This run uses the IHP SG13G2 PDK with a modified .lib file. The gates' delay, capacitance and power values were changed, so the results differ from those of the original IHP SG13G2. The other PDK files (.lef, .gds, wire RC) are unchanged.

<file path="src/rtl/calc_pkg.sv">
// Shared constants for the UART calculator datapath: opcodes, scheduler
// state encoding, default widths and the watchdog error code.
package calc_pkg;

  localparam int unsigned DATA_W_DEF = 16;
  localparam int unsigned RES_W_DEF  = 32;
  localparam int unsigned WDOG_W     = 8;

  localparam logic [1:0] OP_ADD = 2'd0;
  localparam logic [1:0] OP_SUB = 2'd1;
  localparam logic [1:0] OP_MUL = 2'd2;
  localparam logic [1:0] OP_DIV = 2'd3;

  localparam logic [31:0] TIMEOUT_RES = 32'hFFFF_FFFF;

  typedef enum logic [1:0] {
    ST_IDLE  = 2'd0,
    ST_ISSUE = 2'd1,
    ST_WAIT  = 2'd2,
    ST_DONE  = 2'd3
  } sched_state_e;

endpackage

</file>
<file path="src/rtl/calc_res_mux.sv">
// Selects one unit's RES_W result slice by opcode; purely combinational so
// the TX formatter can reuse it.
module calc_res_mux
  import calc_pkg::*;
#(
  parameter int unsigned RES_W = RES_W_DEF
) (
  input  logic [1:0]         opcode_i,
  input  logic [4*RES_W-1:0] unit_res_i,
  output logic [RES_W-1:0]   res_c
);

  always_comb begin
    res_c = unit_res_i[0 +: RES_W];
    case (opcode_i)
      OP_ADD:  res_c = unit_res_i[0*RES_W +: RES_W];
      OP_SUB:  res_c = unit_res_i[1*RES_W +: RES_W];
      OP_MUL:  res_c = unit_res_i[2*RES_W +: RES_W];
      OP_DIV:  res_c = unit_res_i[3*RES_W +: RES_W];
      default: res_c = unit_res_i[0 +: RES_W];
    endcase
  end

endmodule

</file>
<file path="src/rtl/calc_op_sched.sv">
// Operation scheduler between the command parser and the add/sub/mul/div units.
// Define CALC_TIMEOUT_EN to add a WAIT-state watchdog (TIMEOUT_CYCLES).
module calc_op_sched
  import calc_pkg::*;
#(
  parameter int unsigned DATA_W = DATA_W_DEF,
  parameter int unsigned RES_W  = RES_W_DEF
`ifdef CALC_TIMEOUT_EN
  ,
  parameter int unsigned TIMEOUT_CYCLES = 255
`endif
) (
  input  logic               clk,
  input  logic               rst,
  input  logic               parser_done,
  output logic               parser_ready,
  input  logic [1:0]         opcode,
  input  logic [DATA_W-1:0]  src1,
  input  logic [DATA_W-1:0]  src2,
  output logic [3:0]         unit_start,
  output logic [DATA_W-1:0]  op_src1,
  output logic [DATA_W-1:0]  op_src2,
  input  logic [3:0]         unit_done,
  input  logic [4*RES_W-1:0] unit_res,
  output logic               res_valid,
  input  logic               res_ready,
  output logic [RES_W-1:0]   calc_res,
  output logic               calc_err,
  output logic               busy
);

  sched_state_e       state_q;
  logic [1:0]         op_q;
  logic [RES_W-1:0]   sel_res_c;
`ifdef CALC_TIMEOUT_EN
  logic [WDOG_W-1:0]  wdog_q;
`endif

  calc_res_mux #(.RES_W(RES_W)) u_res_mux (
    .opcode_i   (op_q),
    .unit_res_i (unit_res),
    .res_c      (sel_res_c)
  );

  always_ff @(posedge clk or posedge rst) begin
    if (rst) begin
      state_q      <= ST_IDLE;
      op_q         <= '0;
      op_src1      <= '0;
      op_src2      <= '0;
      unit_start   <= '0;
      parser_ready <= 1'b1;
      res_valid    <= 1'b0;
      calc_res     <= '0;
      calc_err     <= 1'b0;
      busy         <= 1'b0;
`ifdef CALC_TIMEOUT_EN
      wdog_q       <= '0;
`endif
    end else begin
      unit_start <= '0;
      case (state_q)
        ST_IDLE: begin
          if (parser_done) begin
            op_q         <= opcode;
            op_src1      <= src1;
            op_src2      <= src2;
            parser_ready <= 1'b0;
            busy         <= 1'b1;
            state_q      <= ST_ISSUE;
            // Start is registered here so it lands exactly in the ISSUE cycle.
            if (!(opcode == OP_DIV && src2 == '0)) begin
              unit_start <= 4'b0001 << opcode;
            end
          end
        end
        ST_ISSUE: begin
          if (op_q == OP_DIV && op_src2 == '0) begin
            calc_res  <= '0;
            calc_err  <= 1'b1;
            res_valid <= 1'b1;
            state_q   <= ST_DONE;
          end else begin
            state_q <= ST_WAIT;
`ifdef CALC_TIMEOUT_EN
            wdog_q  <= '0;
`endif
          end
        end
        ST_WAIT: begin
          if (unit_done[op_q]) begin
            calc_res  <= sel_res_c;
            calc_err  <= 1'b0;
            res_valid <= 1'b1;
            state_q   <= ST_DONE;
`ifdef CALC_TIMEOUT_EN
          end else if (wdog_q == WDOG_W'(TIMEOUT_CYCLES - 1)) begin
            calc_res  <= RES_W'(TIMEOUT_RES);
            calc_err  <= 1'b1;
            res_valid <= 1'b1;
            state_q   <= ST_DONE;
          end else begin
            wdog_q <= wdog_q + WDOG_W'(1);
`endif
          end
        end
        ST_DONE: begin
          if (res_ready) begin
            res_valid    <= 1'b0;
            parser_ready <= 1'b1;
            busy         <= 1'b0;
            state_q      <= ST_IDLE;
          end
        end
        default: state_q <= ST_IDLE;
      endcase
    end
  end

endmodule

</file>
<file path="config.mk">
export PLATFORM = ihp-sg13g2
export DESIGN_NAME = calc_op_sched
export DESIGN_NICKNAME = d
export VERILOG_FILES = /design/src/rtl/calc_pkg.sv /design/src/rtl/calc_res_mux.sv /design/src/rtl/calc_op_sched.sv
export SDC_FILE = /design/constraint.sdc
export NUM_CORES = 1
export LEC_CHECK = 0
export ABC_AREA = 1
export BUFFER_PORTS_ARGS = -buffer_cell sg13g2_buf_2
export CAP_MARGIN = 5
export CORE_ASPECT_RATIO = 1.5
export CORE_MARGIN = 20
export CORE_UTILIZATION = 40
export CTS_BUF_LIST = sg13g2_buf_4 sg13g2_buf_8 sg13g2_buf_16
export DETAILED_ROUTE_END_ITERATION = 16
export GPL_TIMING_DRIVEN = 0
export HOLD_SLACK_MARGIN = 0.02
export LIB_FILES = /design/modified/sg13g2_stdcell_typ_1p20V_25C.lib
export PLACE_DENSITY = 0.82
export SYNTH_ARGS = -nofsm -noshare
export SYNTH_HDL_FRONTEND = slang
export SYNTH_HIERARCHICAL = 1
export SYNTH_SLANG_ARGS = --single-unit
</file>
<file path="constraint.sdc">
create_clock -name clk -period 1.7 [get_ports clk]
set_input_delay 0.34 -clock clk [delete_from_list [all_inputs] [get_ports clk]]
set_output_delay 0.34 -clock clk [all_outputs]
set_load 0.01 [all_outputs]
</file>
<file path="ihp-sg13g2_excerpts/config.mk">
# From ihp-sg13g2/config.mk (excerpt)
# A value set with ?= is a default, which the design's own settings replace.
export DONT_USE_CELLS += \
sg13g2_lgcp_1 \
sg13g2_sighold \
sg13g2_slgcp_1 \
sg13g2_dfrbp_2
export CORE_MARGIN ?= 17.5
export PLACE_DENSITY ?= 0.65
export MIN_ROUTING_LAYER    ?= Metal2
export MAX_ROUTING_LAYER    ?= Metal5
</file>
<file path="ihp-sg13g2_excerpts/tech.lef">
# From ihp-sg13g2/lef/sg13g2_tech.lef (excerpt)
LAYER Metal1
  TYPE ROUTING ;
  DIRECTION HORIZONTAL ;
  PITCH 0.42 ;
  WIDTH 0.16 ;
END Metal1
LAYER Metal2
  TYPE ROUTING ;
  DIRECTION VERTICAL ;
  PITCH 0.48 ;
  WIDTH 0.20 ;
END Metal2
LAYER Metal3
  TYPE ROUTING ;
  DIRECTION HORIZONTAL ;
  PITCH 0.42 ;
  WIDTH 0.20 ;
END Metal3
LAYER Metal4
  TYPE ROUTING ;
  DIRECTION VERTICAL ;
  PITCH 0.48 ;
  WIDTH 0.20 ;
END Metal4
LAYER Metal5
  TYPE ROUTING ;
  DIRECTION HORIZONTAL ;
  PITCH 0.42 ;
  WIDTH 0.20 ;
END Metal5
# From ihp-sg13g2/lef/sg13g2_stdcell.lef (excerpt)
SITE CoreSite
  CLASS CORE ;
  SIZE 0.48 BY 3.78 ;
END CoreSite
</file>
<file path="ihp-sg13g2_excerpts/setRC.tcl">
# From ihp-sg13g2/setRC.tcl (excerpt)
# kohm/um and pF/um, for estimates until the routed wires are extracted.
set_layer_rc -layer Metal2 -resistance 2.53519E-03 -capacitance 1.69121E-04
set_layer_rc -layer Metal3 -resistance 1.54329E-03 -capacitance 1.82832E-04
set_layer_rc -layer Metal4 -resistance 6.31424E-04 -capacitance 1.66454E-04
set_layer_rc -layer Metal5 -resistance 6.84051E-04 -capacitance 8.57431E-05
set_wire_rc -signal -resistance 2.07259E-03 -capacitance 1.73072E-04
set_wire_rc -clock -resistance 2.48603E-03 -capacitance 1.44812E-04
</file>
<file path="ihp-sg13g2_excerpts/modified/cells.lib">
/* modified .lib (not the original values) */
/* Excerpt of the modified library that the flow read. Cells: for some kinds of gate, the type with
   the most total area after synthesis of run 1. Some cells of the worst setup path after layout of
   run 1 are included. Delay tables are given for some arcs of that path, cut to the rows and
   columns near its slews and loads. Of an arc's conditions, only those that set its delay on the
   path are kept. The other tables are samples, cut to their first index points. Other cells,
   attributes and tables are omitted. */
/* /design/modified/sg13g2_stdcell_typ_1p20V_25C.lib (modified) */
library (sg13g2_stdcell_typ_1p20V_25C) {
  delay_model : table_lookup;
  capacitive_load_unit (1,pf);
  leakage_power_unit : "1pW";
  time_unit : "1ns";
  voltage_unit : "1V";
  nom_voltage : 1.2;
  power_lut_template (POWER_7x7ds1) {
    variable_1 : input_transition_time;
    variable_2 : total_output_net_capacitance;
  }
  lu_table_template (TIMING_DELAY_7x7ds1) {
    variable_1 : input_net_transition;
    variable_2 : total_output_net_capacitance;
  }
  power_lut_template (passive_POWER_7x1ds1) {
    variable_1 : input_transition_time;
  }
  cell (sg13g2_a22oi_1) {
    area : 10.8486;
    cell_leakage_power : 166.638;
    pin (Y) {
      direction : "output";
      function : "!((A1*A2)+(B1*B2))";
      timing () {
        related_pin : "A1";
        timing_sense : negative_unate;
        timing_type : combinational;
        cell_rise (TIMING_DELAY_7x7ds1) {
          index_1 ("0.0186, 0.0966");
          index_2 ("0.001, 0.0234");
          values ( \
            "0.0378527, 0.129885", \
            "0.0574196, 0.153199" \
          );
        }
      }
      internal_power () {
        related_pin : "B2";
        rise_power (POWER_7x7ds1) {
          index_1 ("0.0186, 0.0966, 0.174");
          index_2 ("0.001, 0.0234");
          values ( \
            "0.00349304, 0.00382288", \
            "0.00313559, 0.00351766", \
            "0.00320633, 0.00349146" \
          );
        }
      }
    }
    pin (A1) {
      direction : "input";
      capacitance : 0.00316568;
    }
    pin (A2) {
      direction : "input";
      capacitance : 0.0031576;
    }
    pin (B1) {
      direction : "input";
      capacitance : 0.00309863;
    }
    pin (B2) {
      direction : "input";
      capacitance : 0.0030757;
    }
  }
  cell (sg13g2_and2_1) {
    area : 9.072;
    cell_leakage_power : 172.013;
    pin (X) {
      direction : "output";
      function : "(A*B)";
      timing () {
        related_pin : "A";
        timing_sense : positive_unate;
        timing_type : combinational;
        cell_rise (TIMING_DELAY_7x7ds1) {
          index_1 ("0.0186, 0.0966, 0.174");
          index_2 ("0.001, 0.0234");
          values ( \
            "0.0696124, 0.141836", \
            "0.103412, 0.176657", \
            "0.125592, 0.199705" \
          );
        }
      }
    }
    pin (A) {
      direction : "input";
      capacitance : 0.00312735;
    }
    pin (B) {
      direction : "input";
      capacitance : 0.00311943;
    }
  }
  cell (sg13g2_buf_1) {
    area : 7.2576;
    pin (X) {
      direction : "output";
      function : "A";
      timing () {
        related_pin : "A";
        timing_sense : positive_unate;
        timing_type : combinational;
        cell_rise (TIMING_DELAY_7x7ds1) {
          index_1 ("0.0186, 0.0966, 0.174");
          index_2 ("0.0234, 0.039, 0.0648");
          values ( \
            "0.114162, 0.157302, 0.228511", \
            "0.147736, 0.190946, 0.262043", \
            "0.169071, 0.2122, 0.283416" \
          );
        }
      }
    }
    pin (A) {
      direction : "input";
      capacitance : 0.00235393;
    }
  }
  cell (sg13g2_buf_4) {
    area : 14.5152;
    pin (X) {
      direction : "output";
      function : "A";
      timing () {
        related_pin : "A";
        timing_sense : positive_unate;
        timing_type : combinational;
        cell_rise (TIMING_DELAY_7x7ds1) {
          index_1 ("0.0186, 0.0966, 0.174, 0.3294");
          index_2 ("0.001, 0.0936");
          values ( \
            "0.0701541, 0.145007", \
            "0.111436, 0.18746", \
            "0.140648, 0.219121", \
            "0.184156, 0.267941" \
          );
        }
      }
    }
    pin (A) {
      direction : "input";
      capacitance : 0.00385024;
    }
  }
  cell (sg13g2_buf_8) {
    area : 23.5872;
    cell_leakage_power : 817.374;
    pin (X) {
      direction : "output";
      function : "A";
      timing () {
        related_pin : "A";
        timing_sense : positive_unate;
        timing_type : combinational;
        cell_rise (TIMING_DELAY_7x7ds1) {
          index_1 ("0.0186, 0.0966");
          index_2 ("0.001, 0.1872");
          values ( \
            "0.0553117, 0.127424", \
            "0.0927417, 0.166018" \
          );
        }
      }
    }
    pin (A) {
      direction : "input";
      capacitance : 0.00890841;
    }
  }
  cell (sg13g2_dfrbpq_1) {
    area : 48.9888;
    cell_leakage_power : 689.197;
    pin (Q) {
      direction : "output";
      function : "IQ";
      timing () {
        related_pin : "CLK";
        timing_sense : non_unate;
        timing_type : rising_edge;
        cell_rise (TIMING_DELAY_7x7ds1) {
          index_1 ("0.0186, 0.0966");
          index_2 ("0.001, 0.0234");
          values ( \
            "0.156312, 0.221556", \
            "0.193883, 0.259702" \
          );
        }
      }
    }
    pin (CLK) {
      direction : "input";
      capacitance : 0.00335131;
      internal_power () {
        rise_power (passive_POWER_7x1ds1) {
          index_1 ("0.0186, 0.0966, 0.174");
          values ( \
            "0.0134771, 0.0130058, 0.013038" \
          );
        }
      }
    }
    pin (D) {
      direction : "input";
      capacitance : 0.00171774;
    }
    pin (RESET_B) {
      direction : "input";
      capacitance : 0.00615486;
    }
    ff (IQ,IQN) {
      clear : "RESET_B'";
      clocked_on : "CLK";
      next_state : "D";
    }
  }
  cell (sg13g2_inv_1) {
    area : 5.4432;
    cell_leakage_power : 137.977;
    pin (Y) {
      direction : "output";
      function : "!(A)";
      timing () {
        related_pin : "A";
        timing_sense : negative_unate;
        timing_type : combinational;
        cell_rise (TIMING_DELAY_7x7ds1) {
          index_1 ("0.0186, 0.0966, 0.174");
          index_2 ("0.001, 0.0234");
          values ( \
            "0.0125445, 0.0517871", \
            "0.0242984, 0.0777012", \
            "0.0301702, 0.0982283" \
          );
        }
      }
    }
    pin (A) {
      direction : "input";
      capacitance : 0.00424383;
    }
  }
  cell (sg13g2_mux2_1) {
    area : 18.144;
    cell_leakage_power : 342.411;
    pin (X) {
      direction : "output";
      function : "(!S*A0)+(S*A1)";
      timing () {
        related_pin : "S";
        timing_sense : negative_unate;
        timing_type : combinational;
        when : "(A0 * !A1)";
        cell_fall (TIMING_DELAY_7x7ds1) {
          index_1 ("0.0966, 0.174, 0.3294");
          index_2 ("0.001, 0.0234, 0.039");
          values ( \
            "0.132434, 0.183258, 0.211169", \
            "0.148815, 0.199548, 0.227574", \
            "0.172312, 0.223118, 0.251067" \
          );
        }
      }
    }
    pin (A0) {
      direction : "input";
      capacitance : 0.00408741;
    }
    pin (A1) {
      direction : "input";
      capacitance : 0.00424038;
    }
    pin (S) {
      direction : "input";
      capacitance : 0.00742396;
    }
  }
  cell (sg13g2_nand2_2) {
    area : 10.8864;
    pin (Y) {
      direction : "output";
      function : "!(A*B)";
      timing () {
        related_pin : "A";
        timing_sense : negative_unate;
        timing_type : combinational;
        cell_rise (TIMING_DELAY_7x7ds1) {
          index_1 ("0.0186, 0.0966, 0.174");
          index_2 ("0.001, 0.0468, 0.078");
          values ( \
            "0.0216715, 0.0918947, 0.13787", \
            "0.0413102, 0.137113, 0.184684", \
            "0.0507992, 0.172741, 0.225942" \
          );
        }
      }
    }
    pin (A) {
      direction : "input";
      capacitance : 0.00547979;
    }
    pin (B) {
      direction : "input";
      capacitance : 0.00559887;
    }
  }
  cell (sg13g2_nand4_1) {
    area : 10.8864;
    cell_leakage_power : 173.986;
    pin (Y) {
      direction : "output";
      function : "!(A*B*C*D)";
      internal_power () {
        related_pin : "D";
        rise_power (POWER_7x7ds1) {
          index_1 ("0.0186, 0.0966, 0.174");
          index_2 ("0.001, 0.0234, 0.039");
          values ( \
            "0.00419304, 0.00412568, 0.00412088", \
            "0.00382979, 0.00397622, 0.00388461", \
            "0.00387044, 0.00387623, 0.0039217" \
          );
        }
      }
    }
    pin (A) {
      direction : "input";
      capacitance : 0.00281361;
    }
    pin (B) {
      direction : "input";
      capacitance : 0.00295013;
    }
    pin (C) {
      direction : "input";
      capacitance : 0.00296849;
    }
    pin (D) {
      direction : "input";
      capacitance : 0.00293935;
    }
  }
  cell (sg13g2_nor2_1) {
    area : 7.2576;
    cell_leakage_power : 125.214;
    pin (Y) {
      direction : "output";
      function : "!(A+B)";
    }
    pin (A) {
      direction : "input";
      capacitance : 0.00334475;
    }
    pin (B) {
      direction : "input";
      capacitance : 0.00321097;
    }
  }
  cell (sg13g2_nor2_2) {
    area : 10.8864;
    pin (Y) {
      direction : "output";
      function : "!(A+B)";
      timing () {
        related_pin : "A";
        timing_sense : negative_unate;
        timing_type : combinational;
        cell_fall (TIMING_DELAY_7x7ds1) {
          index_1 ("0.174, 0.3294");
          index_2 ("0.001, 0.0234, 0.039");
          values ( \
            "0.0599345, 0.113799, 0.139729", \
            "0.0780375, 0.152511, 0.186899" \
          );
        }
      }
    }
    pin (A) {
      direction : "input";
      capacitance : 0.00638365;
    }
    pin (B) {
      direction : "input";
      capacitance : 0.00616475;
    }
  }
  cell (sg13g2_o21ai_1) {
    area : 9.072;
    cell_leakage_power : 177.296;
    pin (Y) {
      direction : "output";
      function : "!((A1+A2)*B1)";
      timing () {
        related_pin : "A1";
        timing_sense : negative_unate;
        timing_type : combinational;
        cell_rise (TIMING_DELAY_7x7ds1) {
          index_1 ("0.0186, 0.0966");
          index_2 ("0.001, 0.0234, 0.039");
          values ( \
            "0.0414417, 0.138649, 0.20521", \
            "0.0591159, 0.15874, 0.225477" \
          );
        }
      }
    }
    pin (A1) {
      direction : "input";
      capacitance : 0.00404586;
    }
    pin (A2) {
      direction : "input";
      capacitance : 0.00400872;
    }
    pin (B1) {
      direction : "input";
      capacitance : 0.00385156;
    }
  }
}
</file>
Results with the modified .lib:
# --- Word-level counts from Yosys, hierarchy flattened ---
# Index checks and enable logic that the tools add are counted.
# W data, S select, Z words.
classes:
  n_addsub: 0
  n_mul: 0
  n_div: 0
  n_lt_le_gt_ge: 1
  eq_ne: 11
  n_shift: 1
  muxes: 25
  bitwise: 0
  n_reduce_logical: 14
ops:
  columns: ["op", "n"]
  rows:
  - ["$pmux W32 S4", 1]
  - ["$mux W32", 2]
  - ["$pmux W32 S2", 1]
  - ["$logic_not A16 Y1", 2]
  - ["$mux W4", 3]
  - ["$eq A2 B2 Y1 const B", 5]
  - ["$mux W1", 9]
  - ["$reduce_and A3 Y1", 3]
  - ["$ne A2 B2 Y1 const B", 4]
  - ["$pmux W2 S4", 1]
  - ["$mux W2", 3]
  - ["$pmux W1 S2", 3]
  - ["$eq A2 B1 Y1 const B", 2]
  - ["$logic_not A2 Y1", 2]
  - ["$reduce_and A4 Y1", 1]
  - ["$reduce_bool A2 Y1", 2]
  - ["$shl A1 B2 Y4 const A", 1]
  - ["$lt A2 B3 Y1 const B", 1]
  - ["$pmux W1 S3", 1]
  - ["$reduce_bool A3 Y1", 1]
  - ["$bmux W1 S2", 1]
  - ["$logic_and A1 B1 Y1", 2]
  - ["$reduce_and A2 Y1", 1]
totals:
  regBits: 76
  latch_bits: 0
  ramBits: 0
  romBits: 0
  inputBits: 170
  out_inout_bits: 72
  word_cells: 62
  n_memories: 0

# --- Longest topological paths before layout ---
# Gate-level depths: netlist of run 1.
logic_depth:
  word_depth: 5
  mapped_depth: 10
  mapped_depth_nobuf: 9

# --- By module ---
# The synthesis of run 1 kept the hierarchy.
modules_own_cells:
  columns: ["module", "n_inst", "cells_each", "area_each_um2", "seq_area_each_um2"]
  rows:
  - ["calc_op_sched", 1, 337, 6094.5, 3723.1]
  - ["calc_res_mux", 1, 115, 1289.4, 0.0]

# --- Least setup slack after synthesis of run 1 ---
# Ideal clock, no wire load.
synth_path:
  kind: "in2reg"
  startpoint: "input port unit_done[0]"
  endpoint: "register calc_res[0]"
  setup_ns: 0.120
  arrival_time_ns: 0.907
  t_required_ns: 1.580
  slack_ns: 0.672
  cell_stages: 10
  path_buffers: 1
  path_cell_list: "inv_1 -> nor2_2 -> o21ai_1 -> nand2_2 -> nor2_2 -> nor2_2 -> inv_1 -> a21oi_2 -> buf_8 -> o21ai_1"
synth_via:
  elab_chain_cells: 4
synth_lines:
  columns: ["item", "line", "rtl"]
  rows:
  - ["start, declared", "calc_op_sched.sv:23", "input logic [3:0] unit_done,"]
  - ["$bmux W1 S2", "calc_op_sched.sv:91", "if (unit_done[op_q]) begin"]
  - ["$mux W1 (implied by the code)", "calc_op_sched.sv:91", null]
  - ["$ne A2 B2 Y1 (no source line)", null, null]
  - ["$reduce_and A3 Y1 (no source line)", null, null]
  - ["end signal, assigned", "calc_op_sched.sv:92", "calc_res <= sel_res_c;"]
  - ["end, declared", "calc_op_sched.sv:27", "output logic [RES_W-1:0] calc_res,"]
# No other way between the ends. The select of a mux whose other input is x is not followed.
# A chain may end at the register's enable or synchronous reset.

# --- Final worst setup path of run 1 ---
layout_path:
  startpoint: "register state_q[1]"
  endpoint: "register op_src1[15]"
layout_via:
  elab_chain_cells: 2
layout_lines:
  columns: ["item", "line", "rtl"]
  rows:
  - ["start, declared", "calc_op_sched.sv:32", "sched_state_e state_q;"]
  - ["start signal, assigned", "calc_op_sched.sv:47", "state_q <= ST_IDLE;"]
  - ["start signal, assigned", "calc_op_sched.sv:70", "state_q <= ST_ISSUE;"]
  - ["start signal, assigned", "calc_op_sched.sv:82", "state_q <= ST_DONE;"]
  - ["$logic_not A2 Y1", "calc_op_sched.sv:62", "case (state_q)"]
  - ["$reduce_and A2 Y1 (no source line)", null, null]
  - ["end signal, assigned", "calc_op_sched.sv:66", "op_src1 <= src1;"]
  - ["end, declared", "calc_op_sched.sv:21", "output logic [DATA_W-1:0] op_src1,"]
# No other way between the ends.

# --- Use of the excerpt's cells after synthesis of run 1 ---
synth_cells_by_type:
  columns: ["cell_type", "n", "area_um2"]
  rows:
  - ["dfrbpq_1", 76, 3723.1]
  - ["a22oi_1", 65, 705.2]
  - ["nand4_1", 34, 370.1]
  - ["o21ai_1", 40, 362.9]
  - ["inv_1", 64, 348.4]
  - ["mux2_1", 17, 308.4]
  - ["buf_8", 13, 306.6]
  - ["nor2_1", 27, 196.0]
  - ["nand2_2", 16, 174.2]
  - ["nor2_2", 8, 87.1]
  - ["buf_4", 5, 72.6]
  - ["buf_1", 9, 65.3]
  - ["and2_1", 3, 27.2]
  - ["other types (11)", 75, 636.9]
  - ["total", 452, 7384.0]

# --- Cell delays on the worst setup path of the routed design of run 1 ---
# With extracted wires. A load is pins plus wire; the timer also models wire resistance, so a delay can differ from the table's value at that load.
layout_path_start:
  kind: "reg2reg"
  launch_clock_arrival_ns: 0.2946
layout_arcs:
  columns: ["cell_type", "pins", "edges", "wire_delay_in_ns", "in_slew_ns", "fanout", "output_load_pF", "arc_delay_ns", "out_arrival_ns"]
  rows:
  - ["dfrbpq_1", "CLK to Q", "rise to rise", 0.0000, 0.0284, 1, 0.0095, 0.1857, 0.4803]
  - ["buf_8", "A to X", "rise to rise", 0.0000, 0.0480, 3, 0.0225, 0.0777, 0.5581]
  - ["buf_1", "A to X", "rise to rise", 0.0003, 0.0253, 8, 0.0595, 0.2161, 0.7745]
  - ["nor2_2", "A to Y", "rise to fall", 0.0011, 0.2438, 3, 0.0160, 0.1103, 0.8859]
  - ["nand2_2", "A to Y", "fall to rise", 0.0002, 0.0734, 2, 0.0135, 0.0595, 0.9456]
  - ["buf_4", "A to X", "rise to rise", 0.0002, 0.0483, 3, 0.0339, 0.1121, 1.0579]
  - ["buf_2", "A to X", "rise to rise", 0.0006, 0.0491, 8, 0.0640, 0.1630, 1.2215]
  - ["buf_4", "A to X", "rise to rise", 0.0018, 0.1354, 3, 0.0274, 0.1479, 1.3712]
  - ["buf_2", "A to X", "rise to rise", 0.0004, 0.0466, 8, 0.0737, 0.1755, 1.5470]
  - ["mux2_1", "S to X", "rise to fall", 0.0006, 0.1544, 1, 0.0043, 0.1520, 1.6997]
layout_capture:
  arrival_time_ns: 1.6997
  t_required_ns: 1.8806
  slack_ns: 0.1808

Results with the modified .lib:
==> summary.txt, run 1 <==
Outcome
  – Status: finished, violations left
  – Failing checks: max-fanout violations

Clock tree
  – Htree depth: 4
  – Clock root buffer: buf_8
  – Max clock buf depth: 2
  – Clock sinks: 76
  – TritonCTS buffer count: 17
  – Clock slew at reported path FFs: 0.03 ns
  – CTS tree: done
  – Worst skew pair latency: 0.30 ns
  – Postcts setup bufs: 0

Drt
  – Wire length per cell: 32.4 um
  – Routed vias: 4,496
  – Via density: 5.92
  – DRT antenna net count: 0
  – Residual DRC count: 0
  – 1st-pass router iterations: 4
  – WL final: 24,600 um
  – DRT iter0 DRCs: 185

Floorplan
  – Die W: 151 um
  – Die height: 206 um
  – I/O pins: 242
  – Tapcell Cnt: 0
  – Initial core utilization: 41.2%
  – Core area: 0.0179 mm2
  – Rows: 43
  – Die area: 0.0312 mm2

Setup path
  – Crit-path max cell delay: 0.22 ns
  – Slowest-stage cell, CP: buf_1
  – Startpoint types: flip-flop
  – CP cell instances: buf_8, buf_1, nor2_2, nand2_2, buf_4, buf_2, buf_4, buf_2, mux2_1
  – Worst setup EP type: flip-flop
  – R2r setup slk: 0.18 ns
  – Crit Path Class: reg -> reg
  – Family with the most delay on the worst path: buffers and inverters
  – Critical path peak fanout: 8
  – Buf/Inv on CP: 6
  – Critical Path AT: 1.70 ns
  – CP required: 1.88 ns

Logic synthesis
  – Top area cells in the synthesized netlist: dfrbpq_1 (50%), a22oi_1 (9.5%), nand4_1 (5.0%)
  – Flip-flop and latch count after synthesis: 76
  – Syn Std Cell Area: 0.00739 mm2
  – Synth area leader: dfrbpq_1
  – Synthesized instance count: 452
  – Synth top area share: 50.4%
  – Mean Syn Cell Area: 16.3 um2
  – Yosys warnings: 4
  – Syn_nets: 622
  – Cell variety after synth: 24
  – Sequential area share after synthesis: 50.4%

STA
  – Worst slew pin tran: 0.274 ns
  – Final Hold Viols: 0
  – Tmin final: 1.52 ns
  – Max-fanout violation count: 1
  – Slew margin rel.: 89.1%
  – F_max: 0.658 GHz
  – Unrepaired setup endpoints after global routing: false
  – Final worst slack: 0.181 ns
  – Setup-failing EPs final: 0
  – Final Cycle Share: 89.4%
  – Hold slack: 0.193 ns
  – Worst Clk Skew: 0.00391 ns
  – Slew Viols, Final: 0

Place
  – HPWL after DPL: 21,100 um
  – Placer Congestion: 0.630
  – Input/output buffers: 241
  – Post-Place Cells: 738
  – Dpl ws: -0.0320 ns

Layout
  – Fraction of layout cells with a size suffix above 1: 41.8%
  – Commonest non-fill, non-tap cells in the layout: buf_2 (246), dfrbpq_1 (76), a22oi_1 (65)
  – Layout Nets: 927
  – Most common cell after layout, fill and taps aside: buf_2
  – Area growth from synthesis to layout: 45.0%
  – # diodes: 0
  – Final std cells w/o fill: 759

Global routing
  – Antenna violations before repair: 0
  – Largest net degree at the start of global routing: 17
  – Global-route wire length before repair: 34,600 um
  – Grt ovf: 0
  – Total Routing Usage GR: 10.4%
  – Vias in the first global route: 4,511

Pwr
  – PwrDens: 1040 mW/mm2
  – P_leak: 727 nW
  – Peak VDD IR: 21.5 mV
  – Total power: 11.1 mW

Hold path
  – Hold/Removal Path Class: in -> reg

Run
  – Total of max-cap violations: 0
-- Yosys cell counts --
| cell type | count |
|---|---|
| inv_1 | 64 |
| nand2_2 | 16 |
| dfrbpq_1 | 76 |
| nor2_2 | 8 |
| nand2b_1 | 1 |
| nand4_1 | 34 |
| a21oi_1 | 24 |
| mux2_1 | 17 |
| nor3_1 | 3 |
| o21ai_1 | 40 |
| a22oi_1 | 65 |
| nor2_1 | 27 |
| buf_8 | 13 |
| inv_2 | 4 |
| buf_1 | 9 |
| nor4_1 | 1 |
| inv_4 | 1 |
| buf_4 | 5 |
| and2_1 | 3 |
| nand2b_2 | 1 |
| nand2_1 | 31 |
| nand3_1 | 4 |
| buf_2 | 3 |
| a21oi_2 | 2 |
-- worst paths after layout --
check | to | startpoint | cells past startpoint
setup reg to reg | op_src1[15] | state_q[1] | 9
setup / recovery | op_src1[15] | state_q[1] | 9
hold reg to reg | calc_err | calc_err | 2
max in group asynchronous | op_src2[4] | rst | 6
min in group asynchronous | op_q[1] | rst | 4
hold / removal | op_src2[15] | src2[15] | 3
-- metrics by stage --
step | util, % | setup TNS, ns | instance area, um2
floorplan | - | 0 | 7390
global placement | 53.3 | -11.52 | 9570
detailed placement | 55.2 | -0.232 | 9900
CTS | 59.7 | 0 | 10700
global route | 59.7 | 0 | 10700
finish | 59.7 | 0 | 10700
-- repair_timing --
action                     in CTS  in global routing
hold buffers                    0                  0
setup endpoints to repair       8                  9
gates cloned                    0                  0
resized for setup               1                  1
-- flip-flops by register name (all words and copies together) (netlist names), 2 cells and up --
name and cells:
op_src2 16, unit_start 4, op_q 2, calc_res 32, state_q 2, op_src1 16
-- area by class of cell --
type,count,area (um2)
clock buffers,21,807
fillers,973,7230
repair buffers,286,2520
multi-input cells,277,2800
flip-flops and latches,76,3720
plain buffers,30,472
inverters,69,388
-- cell families after synthesis --
| family | Yosys count | share of synthesized area [%] |
|---|---|---|
| compound gates | 131 | 17.8 |
| buf+inv | 99 | 11.6 |
| flops | 76 | 50.4 |
| mux | 17 | 4.18 |
| simple gates | 129 | 15.9 |
-- tightest hold or removal path, stage by stage --
cell	delay (ns)
buf_2	0.06
inv_1	0.02
a21oi_1	0.03
-- power breakdown --
part / switching, mW / internal (mW)
Combinational: 2.02 / 2.02
Sequential: 0.314 / 4.19
Clock: 0.644 / 1.94
-- layer usage --
metal   global-route usage (%)  up-vias  wire, um
Metal1                       -     2252         -
Metal2                    26.0     2106     12400
Metal3                    16.5      138     11400
Metal4                   0.146        0       736
Metal5                       0        -         0
Note: power is estimated with default switching activity, not from simulation.
==> inputs of run 2 (changes only) <==
--- a/config.mk
+++ b/config.mk
@@ -5,7 +5,6 @@
 export SDC_FILE = /design/constraint.sdc
 export NUM_CORES = 1
 export LEC_CHECK = 0
-export ABC_AREA = 1
 export BUFFER_PORTS_ARGS = -buffer_cell sg13g2_buf_2
 export CAP_MARGIN = 5
 export CORE_ASPECT_RATIO = 1.5
@@ -16,7 +15,7 @@
 export GPL_TIMING_DRIVEN = 0
 export HOLD_SLACK_MARGIN = 0.02
 export LIB_FILES = /design/modified/sg13g2_stdcell_typ_1p20V_25C.lib
-export PLACE_DENSITY = 0.82
+export PLACE_DENSITY = 0.8
 export SYNTH_ARGS = -nofsm -noshare
 export SYNTH_HDL_FRONTEND = slang
 export SYNTH_HIERARCHICAL = 1
==> constraint.sdc (replaced) <==
create_clock -name clk -period 1.8 [get_ports clk]
set_input_delay 0.36 -clock clk [delete_from_list [all_inputs] [get_ports clk]]
set_output_delay 0.36 -clock clk [all_outputs]
set_load 0.01 [all_outputs]
Results with the modified .lib:
==> summary.txt, run 2 <==
Setup path
  – CP required: 1.98 ns (was 1.88 ns)
  – R2r setup slk: 0.17 ns (was 0.18 ns)
  – Crit Path Class: reg -> reg (unchanged)
  – Startpoint types: flip-flop (unchanged)
  – Critical Path AT: 1.81 ns (was 1.70 ns)
  – Worst setup EP type: flip-flop (unchanged)
  – Critical path peak fanout: 8 (unchanged)

Drt
  – 1st-pass router iterations: 4 (unchanged)
  – WL Metal3: 9810 um (was 11,400 um)
  – Residual DRC count: 0 (unchanged)
  – DRT iter0 DRCs: 189 (was 185)
  – WL Metal2: 12,800 um (was 12,400 um)
  – Routed vias: 3,964 (was 4,496)
  – Via density: 5.88 (was 5.92)
  – Metal4 wire len: 650 um (was 736 um)
  – Wire length per cell: 34.5 um (was 32.4 um)
  – WL final: 23,200 um (was 24,600 um)
  – DRT antenna net count: 0 (unchanged)

Layout
  – Fillers: 1,043 (was 973)
  – Area growth from synthesis to layout: 39.2% (was 45.0%)
  – Commonest non-fill, non-tap cells in the layout: buf_2 (242), dfrbpq_1 (76), mux2_1 (66) (was buf_2 (246), dfrbpq_1 (76), a22oi_1 (65))
  – Fraction of layout cells with a size suffix above 1: 43.0% (was 41.8%)
  – Layout Utilization: 56.8% (was 59.7%)
  – Layout Nets: 842 (was 927)
  – Top reg by flops: calc_res (unchanged)
  – Most common cell after layout, fill and taps aside: buf_2 (unchanged)
  – # diodes: 0 (unchanged)
  – Multi-input logic area: 0.00363 mm2 (was 0.00280 mm2)
  – Largest registers: calc_res: 32 flops, op_src1: 16 flops, op_src2: 16 flops (unchanged)
  – Max reg flops: 32 (unchanged)
  – Finished Cell Area: 0.0116 mm2 (was 0.0107 mm2)
  – Sequential cell area: 0.00372 mm2 (unchanged)

Logic synthesis
  – Simple-gate share of the synthesized area: 8.97% (was 15.9%)
  – Primary FF master, synth: dfrbpq_1 (unchanged)
  – Yosys warnings: 4 (unchanged)
  – Most frequent cell after synthesis: dfrbpq_1 (unchanged)
  – Syn_nets: 545 (was 622)
  – Flip-flop and latch count after synthesis: 76 (unchanged)
  – Sequential area share after synthesis: 44.8% (was 50.4%)
  – Top area cells in the synthesized netlist: dfrbpq_1 (45%), mux4_1 (15%), mux2_1 (14%) (was dfrbpq_1 (50%), a22oi_1 (9.5%), nand4_1 (5.0%))
  – Synth top area share: 44.8% (was 50.4%)
  – Synth area leader: dfrbpq_1 (unchanged)
  – Syn Std Cell Area: 0.00831 mm2 (was 0.00739 mm2)
  – Cell variety after synth: 29 (was 24)
  – XOR/XNOR share of the synthesized area: 0% (unchanged)
  – Most instantiated cells after synthesis: dfrbpq_1 (76), mux2_1 (66), nand2_1 (65), inv_1 (40), o21ai_1 (34) (was dfrbpq_1 (76), a22oi_1 (65), inv_1 (64), o21ai_1 (40), nand4_1 (34))
  – Main combinational cell family by area after synthesis: multiplexers (was compound AO/OA/AOI/OAI gates)
  – Post-synthesis mux area share: 29.8% (was 4.18%)
  – Compound-Gate Fraction of Synth Area: 4.91% (was 17.8%)
  – Synthesized instance count: 375 (was 452)
  – Mean Syn Cell Area: 22.2 um2 (was 16.3 um2)

Floorplan
  – Die W: 158 um (was 151 um)
  – Tapcell Cnt: 0 (unchanged)
  – Rows: 46 (was 43)
  – Core area: 0.0204 mm2 (was 0.0179 mm2)
  – Die height: 217 um (was 206 um)
  – Initial core utilization: 40.8% (was 41.2%)
  – Die area: 0.0342 mm2 (was 0.0312 mm2)
  – I/O pins: 242 (unchanged)

Hold path
  – Hold/Removal Path Class: in -> reg (unchanged)

Clock tree
  – Clock slew at reported path FFs: 0.03 ns (about the same)
  – Clock sinks: 76 (unchanged)
  – Worst skew pair latency: 0.30 ns (about the same)
  – Postcts setup bufs: 0 (unchanged)
  – Post-CTS resize count: 0 (was 1)
  – Max clock buf depth: 2 (unchanged)
  – TritonCTS buffer count: 17 (unchanged)
  – Htree depth: 4 (unchanged)
  – Hold-fix buffers at CTS: 0 (unchanged)
  – Clock root buffer: buf_8 (unchanged)
  – CTS tree: done (unchanged)

Global routing
  – Vias in the first global route: 4,151 (was 4,511)
  – Global-route wire length before repair: 33,800 um (was 34,600 um)
  – Total Routing Usage GR: 9.22% (was 10.4%)
  – Largest net degree at the start of global routing: 17 (unchanged)
  – Grt ovf: 0 (unchanged)
  – Antenna violations before repair: 0 (unchanged)

STA
  – Final Cycle Share: 90.6% (was 89.4%)
  – Unrepaired setup endpoints after global routing: false (unchanged)
  – Slew Viols, Final: 0 (unchanged)
  – Worst slew pin tran: 0.555 ns (was 0.274 ns)
  – Final worst slack: 0.169 ns (was 0.181 ns)
  – Setup-failing EPs final: 0 (unchanged)
  – Max-fanout violation count: 1 (unchanged)
  – Worst Clk Skew: 0.00433 ns (was 0.00391 ns)
  – Final Hold Viols: 0 (unchanged)
  – Setup TNS Final: 0 ns (unchanged)
  – F_max: 0.613 GHz (was 0.658 GHz)
  – Slew margin rel.: 77.9% (was 89.1%)
  – Tmin final: 1.63 ns (was 1.52 ns)

Pwr
  – PwrDens: 1060 mW/mm2 (was 1040 mW/mm2)
  – Peak VDD IR: 10.1 mV (was 21.5 mV)
  – Total power: 12.3 mW (was 11.1 mW)
  – P_leak: 892 nW (was 727 nW)

Run
  – Total of max-cap violations: 0 (unchanged)

Place
  – Placer Congestion: 0.620 (was 0.630)
  – Input/output buffers: 241 (unchanged)
  – DP Area: 0.0108 mm2 (was 0.00990 mm2)
  – Dpl ws: 0.0849 ns (was -0.0320 ns)
  – HPWL after DPL: 19,800 um (was 21,100 um)

Outcome
  – Failing checks: max-fanout violations (unchanged)
  – Status: finished, violations left (unchanged)
==> run 2: cell types whose count changed after synthesis, sizes merged, moves of 18 or more <==
cell,before,now
a22oi,65,2
mux4,0,33
nand2,47,65
nand4,34,1
nor2,35,1
a21oi,26,7
mux2,17,67
inv,69,40
==> run 2: worst paths after layout <==
path,cells after the start,endpoint,startpoint
min in group asynchronous,3,calc_res[29],rst
hold reg to reg,2,calc_res[14],calc_res[14]
setup reg to reg,7,op_src2[5],state_q[0]
setup / recovery,7,op_src2[5],state_q[0]
hold / removal,2,unit_start[0],opcode[0]
max in group asynchronous,5,calc_res[21],rst
==> run 2: metal layers <==
| metal | vias up | track usage, % | share of wire (%) |
|---|---|---|---|
| Metal5 | - | 0 | 0 |
| Metal2 | 1856 | 24.4 | 55 |
| Metal1 | 2012 | - | - |
| Metal3 | 96 | 13.3 | 42 |
| Metal4 | 0 | 0.130 | 2.8 |
==> run 2: area by class of cell <==
| class | instances | share of cell area [%] |
|---|---|---|
| clock buffer | 21 | 6.97 |
| buffer | 28 | 6.43 |
| multi-input combinational | 231 | 31.3 |
| sequential | 76 | 32.2 |
| timing repair buffer | 278 | 21.2 |
| inverter | 40 | 1.88 |
==> run 2: where the power goes <==
group	switching [mW]	internal, mW
logic	1.95	3.33
registers	0.421	4.15
clock network	0.617	1.83
total	2.99	9.32
==> run 2: worst max-delay path: stages (launching register included) <==
cell      delay (ns)
dfrbpq_1        0.23
nand2b_2        0.19
nor2_1          0.11
buf_8           0.10
buf_1           0.25
buf_8           0.16
buf_1           0.28
mux2_2          0.19
==> run 2: kinds of logic (layout without fill, tap and decap cells) <==
family | after synthesis | count (layout)
DFF | 76 | 76
muxes | 100 | 100
AOI/OAI and AO/OA | 44 | 44
buffers and inverters | 68 | 367
and+or+nand+nor | 87 | 87
==> run 2: through the flow <==
step	std cells	hold WS, ns
3_3_place_gp	616	0.260
3_5_place_dp	653	0.267
5_1_grt	674	0.192
4_1_cts	674	0.194
6_report	674	0.221
2_1_floorplan	375	0.258
==> inputs of run 3 (changes only) <==
--- a/config.mk
+++ b/config.mk
@@ -6,7 +6,6 @@
 export NUM_CORES = 1
 export LEC_CHECK = 0
 export BUFFER_PORTS_ARGS = -buffer_cell sg13g2_buf_2
-export CAP_MARGIN = 5
 export CORE_ASPECT_RATIO = 1.5
 export CORE_MARGIN = 20
 export CORE_UTILIZATION = 40
@@ -16,6 +15,7 @@
 export HOLD_SLACK_MARGIN = 0.02
 export LIB_FILES = /design/modified/sg13g2_stdcell_typ_1p20V_25C.lib
 export PLACE_DENSITY = 0.8
+export SETUP_SLACK_MARGIN = 0.5
 export SYNTH_ARGS = -nofsm -noshare
 export SYNTH_HDL_FRONTEND = slang
 export SYNTH_HIERARCHICAL = 1
Results with the modified .lib:
==> summary.txt, run 3 (synthesis results as in run 2) <==
Pwr
  – Logic pwr share: 43.1% (was 42.9%)
  – Clk pwr share: 19.7% (was 19.9%)
  – Switch share: 24.3% (about the same)
  – Sequential share of power: 37.2% (about the same)
  – PwrDens: 1060 mW/mm2 (about the same)
  – P_leak: 889 nW (was 892 nW)
  – Sw power: 3.00 mW (was 2.99 mW)
  – Peak VDD IR: 11.4 mV (was 10.1 mV)
  – Internal power: 9.36 mW (was 9.32 mW)

Floorplan
  – I/O pins: 242 (unchanged)
  – Core area: 0.0204 mm2 (unchanged)
  – Rows: 46 (unchanged)
  – Die W: 158 um (unchanged)
  – Die height: 217 um (unchanged)
  – Die area: 0.0342 mm2 (unchanged)
  – Tapcell Cnt: 0 (unchanged)
  – Initial core utilization: 40.8% (unchanged)

STA
  – Slew Viols, Final: 0 (unchanged)
  – Final Hold Viols: 0 (unchanged)
  – F_max: 0.800 GHz (was 0.613 GHz)
  – Unrepaired setup endpoints after global routing: true (was false)
  – Worst Clk Skew: 0.00555 ns (was 0.00433 ns)
  – Slew margin rel.: 87.7% (was 77.9%)
  – Setup TNS Final: 0 ns (unchanged)
  – Worst slew pin tran: 0.310 ns (was 0.555 ns)
  – Final Cycle Share: 69.4% (was 90.6%)
  – Hold slack: 0.228 ns (was 0.221 ns)
  – Max-fanout violation count: 1 (unchanged)
  – Tmin final: 1.25 ns (was 1.63 ns)
  – Setup-failing EPs final: 0 (unchanged)
  – Final worst slack: 0.550 ns (was 0.169 ns)

Hold path
  – Worst Hold End: unit_start[0] (unchanged)
  – Worst hold start: opcode[1] (was opcode[0])
  – Hold/Removal Path Class: in -> reg (unchanged)
  – Hold Crit Depth: 2 (unchanged)

Drt
  – 1st-pass router iterations: 4 (unchanged)
  – Via density: 5.81 (was 5.88)
  – Metal4 wire len: 374 um (was 650 um)
  – Wire length per cell: 34.0 um (was 34.5 um)
  – Routed vias: 3,927 (was 3,964)
  – WL Metal2: 13,000 um (was 12,800 um)
  – DRT iter0 DRCs: 170 (was 189)
  – WL final: 23,000 um (was 23,200 um)
  – DRT antenna net count: 0 (unchanged)
  – Residual DRC count: 0 (unchanged)
  – WL Metal3: 9590 um (was 9810 um)

Setup path
  – CP required: 1.98 ns (about the same)
  – Crit Path Class: reg -> reg (unchanged)
  – Critical Path AT: 1.43 ns (was 1.81 ns)
  – Worst setup EP type: flip-flop (unchanged)
  – Critical path peak fanout: 8 (unchanged)
  – Launch point of the worst path: state_q[1] (was state_q[0])
  – Critical R2R Capture: op_src2[1] (was op_src2[5])
  – Startpoint types: flip-flop (unchanged)
  – R2r setup slk: 0.55 ns (was 0.17 ns)
  – Reg2Reg Launch Point: state_q[1] (was state_q[0])
  – R2R depth: 8 (was 7)

Layout
  – # diodes: 0 (unchanged)
  – Max reg flops: 32 (unchanged)
  – Fraction of layout cells with a size suffix above 1: 45.4% (was 43.0%)
  – Area growth from synthesis to layout: 40.2% (was 39.2%)
  – Largest registers: calc_res: 32 flops, op_src1: 16 flops, op_src2: 16 flops (unchanged)
  – Layout Nets: 844 (was 842)
  – Commonest non-fill, non-tap cells in the layout: buf_2 (251), dfrbpq_1 (75), mux2_1 (66) (was buf_2 (242), dfrbpq_1 (76), mux2_1 (66))
  – Final std cells w/o fill: 676 (was 674)
  – Top reg by flops: calc_res (unchanged)
  – Most common cell after layout, fill and taps aside: buf_2 (unchanged)

Clock tree
  – TritonCTS buffer count: 17 (unchanged)
  – CTS tree: done (unchanged)
  – Clock slew at reported path FFs: 0.03 ns (about the same)
  – Clock root buffer: buf_8 (unchanged)
  – Hold-fix buffers at CTS: 0 (unchanged)
  – Clock sinks: 76 (unchanged)
  – Htree depth: 4 (unchanged)
  – Max clock buf depth: 2 (unchanged)
  – Worst skew pair latency: 0.30 ns (about the same)

Global routing
  – Grt ovf: 0 (unchanged)
  – Vias in the first global route: 4,171 (was 4,151)
  – Largest net degree at the start of global routing: 17 (unchanged)
  – Global-route wire length before repair: 33,200 um (was 33,800 um)
  – Total Routing Usage GR: 9.01% (was 9.22%)
  – Antenna violations before repair: 0 (unchanged)

Place
  – Post-Place Cells: 653 (unchanged)
  – Input/output buffers: 241 (unchanged)
  – HPWL after DPL: 19,400 um (was 19,800 um)
  – Placer Congestion: 0.631 (was 0.620)
  – Dpl ws: 0.0859 ns (was 0.0849 ns)

Outcome
  – Failing checks: max-fanout violations (unchanged)
  – Status: finished, violations left (unchanged)

Run
  – Total of max-cap violations: 0 (unchanged)
## run 3: cell types whose count changed in the layout (fill, tap and decap cells not counted), sizes merged
| cell | before | now |
|---|---|---|
| buf | 327 | 329 |
## run 3: repair_timing
item	in CTS	in global routing
resized for setup	12	10
endpoints found under the setup margin	45	56
gates cloned	0	0
setup buffers	0	2
## run 3: how the worst max path moves through the flow
stage          cells after the start           end  slack, ns
6_report                           8    op_src2[1]       0.55
5_1_grt                            7  calc_res[25]       0.49
4_1_cts                            7   op_src1[10]       0.51
3_5_place_dp                       8    op_src2[1]       0.09
3_3_place_gp                       2   calc_res[8]       0.50
2_1_floorplan                      1          busy       0.75
## run 3: area by class of cell
cell class              count  area (um2)
flip-flops and latches     76        3720
inverters                  40         220
fillers                  1039        8710
multi-input cells         231        3630
clock buffers              21         807
repair buffers            280        2530
plain buffers              28         744
## run 3: critical path, cell delays in order (launching register included)
cell	delay [ns]
dfrbpq_1	0.17
buf_1	0.08
buf_1	0.15
nor2_1	0.12
buf_8	0.10
buf_4	0.13
buf_8	0.10
buf_4	0.14
mux2_1	0.14
## run 3: through the flow
step	utilization, %	power, mW	cell area, um2
final	57.2	12.4	11700
after floorplan	-	8.33	8320
after global placement	51.6	9.60	10500
after detailed placement	52.9	9.92	10800
after CTS	57.0	12.4	11600
after global routing	57.2	12.9	11700
## run 3: metal layers
layer | global-route usage, % | part of all wire [%] | vias to the layer above
Metal1 | - | - | 2024
Metal2 | 23.8 | 57 | 1823
Metal3 | 13.1 | 42 | 80
Metal4 | 0.0648 | 1.6 | 0
Metal5 | 0 | 0 | -
## run 3: power groups by stage
stage / combinational, mW / sequential, mW / clock, mW
after floorplan: 3.67 / 4.66 / 0
after global placement: 5.03 / 4.56 / 0
after detailed placement: 5.32 / 4.61 / 0
after CTS: 5.34 / 4.59 / 2.47
after global routing: 5.65 / 4.67 / 2.54
final: 5.33 / 4.59 / 2.43
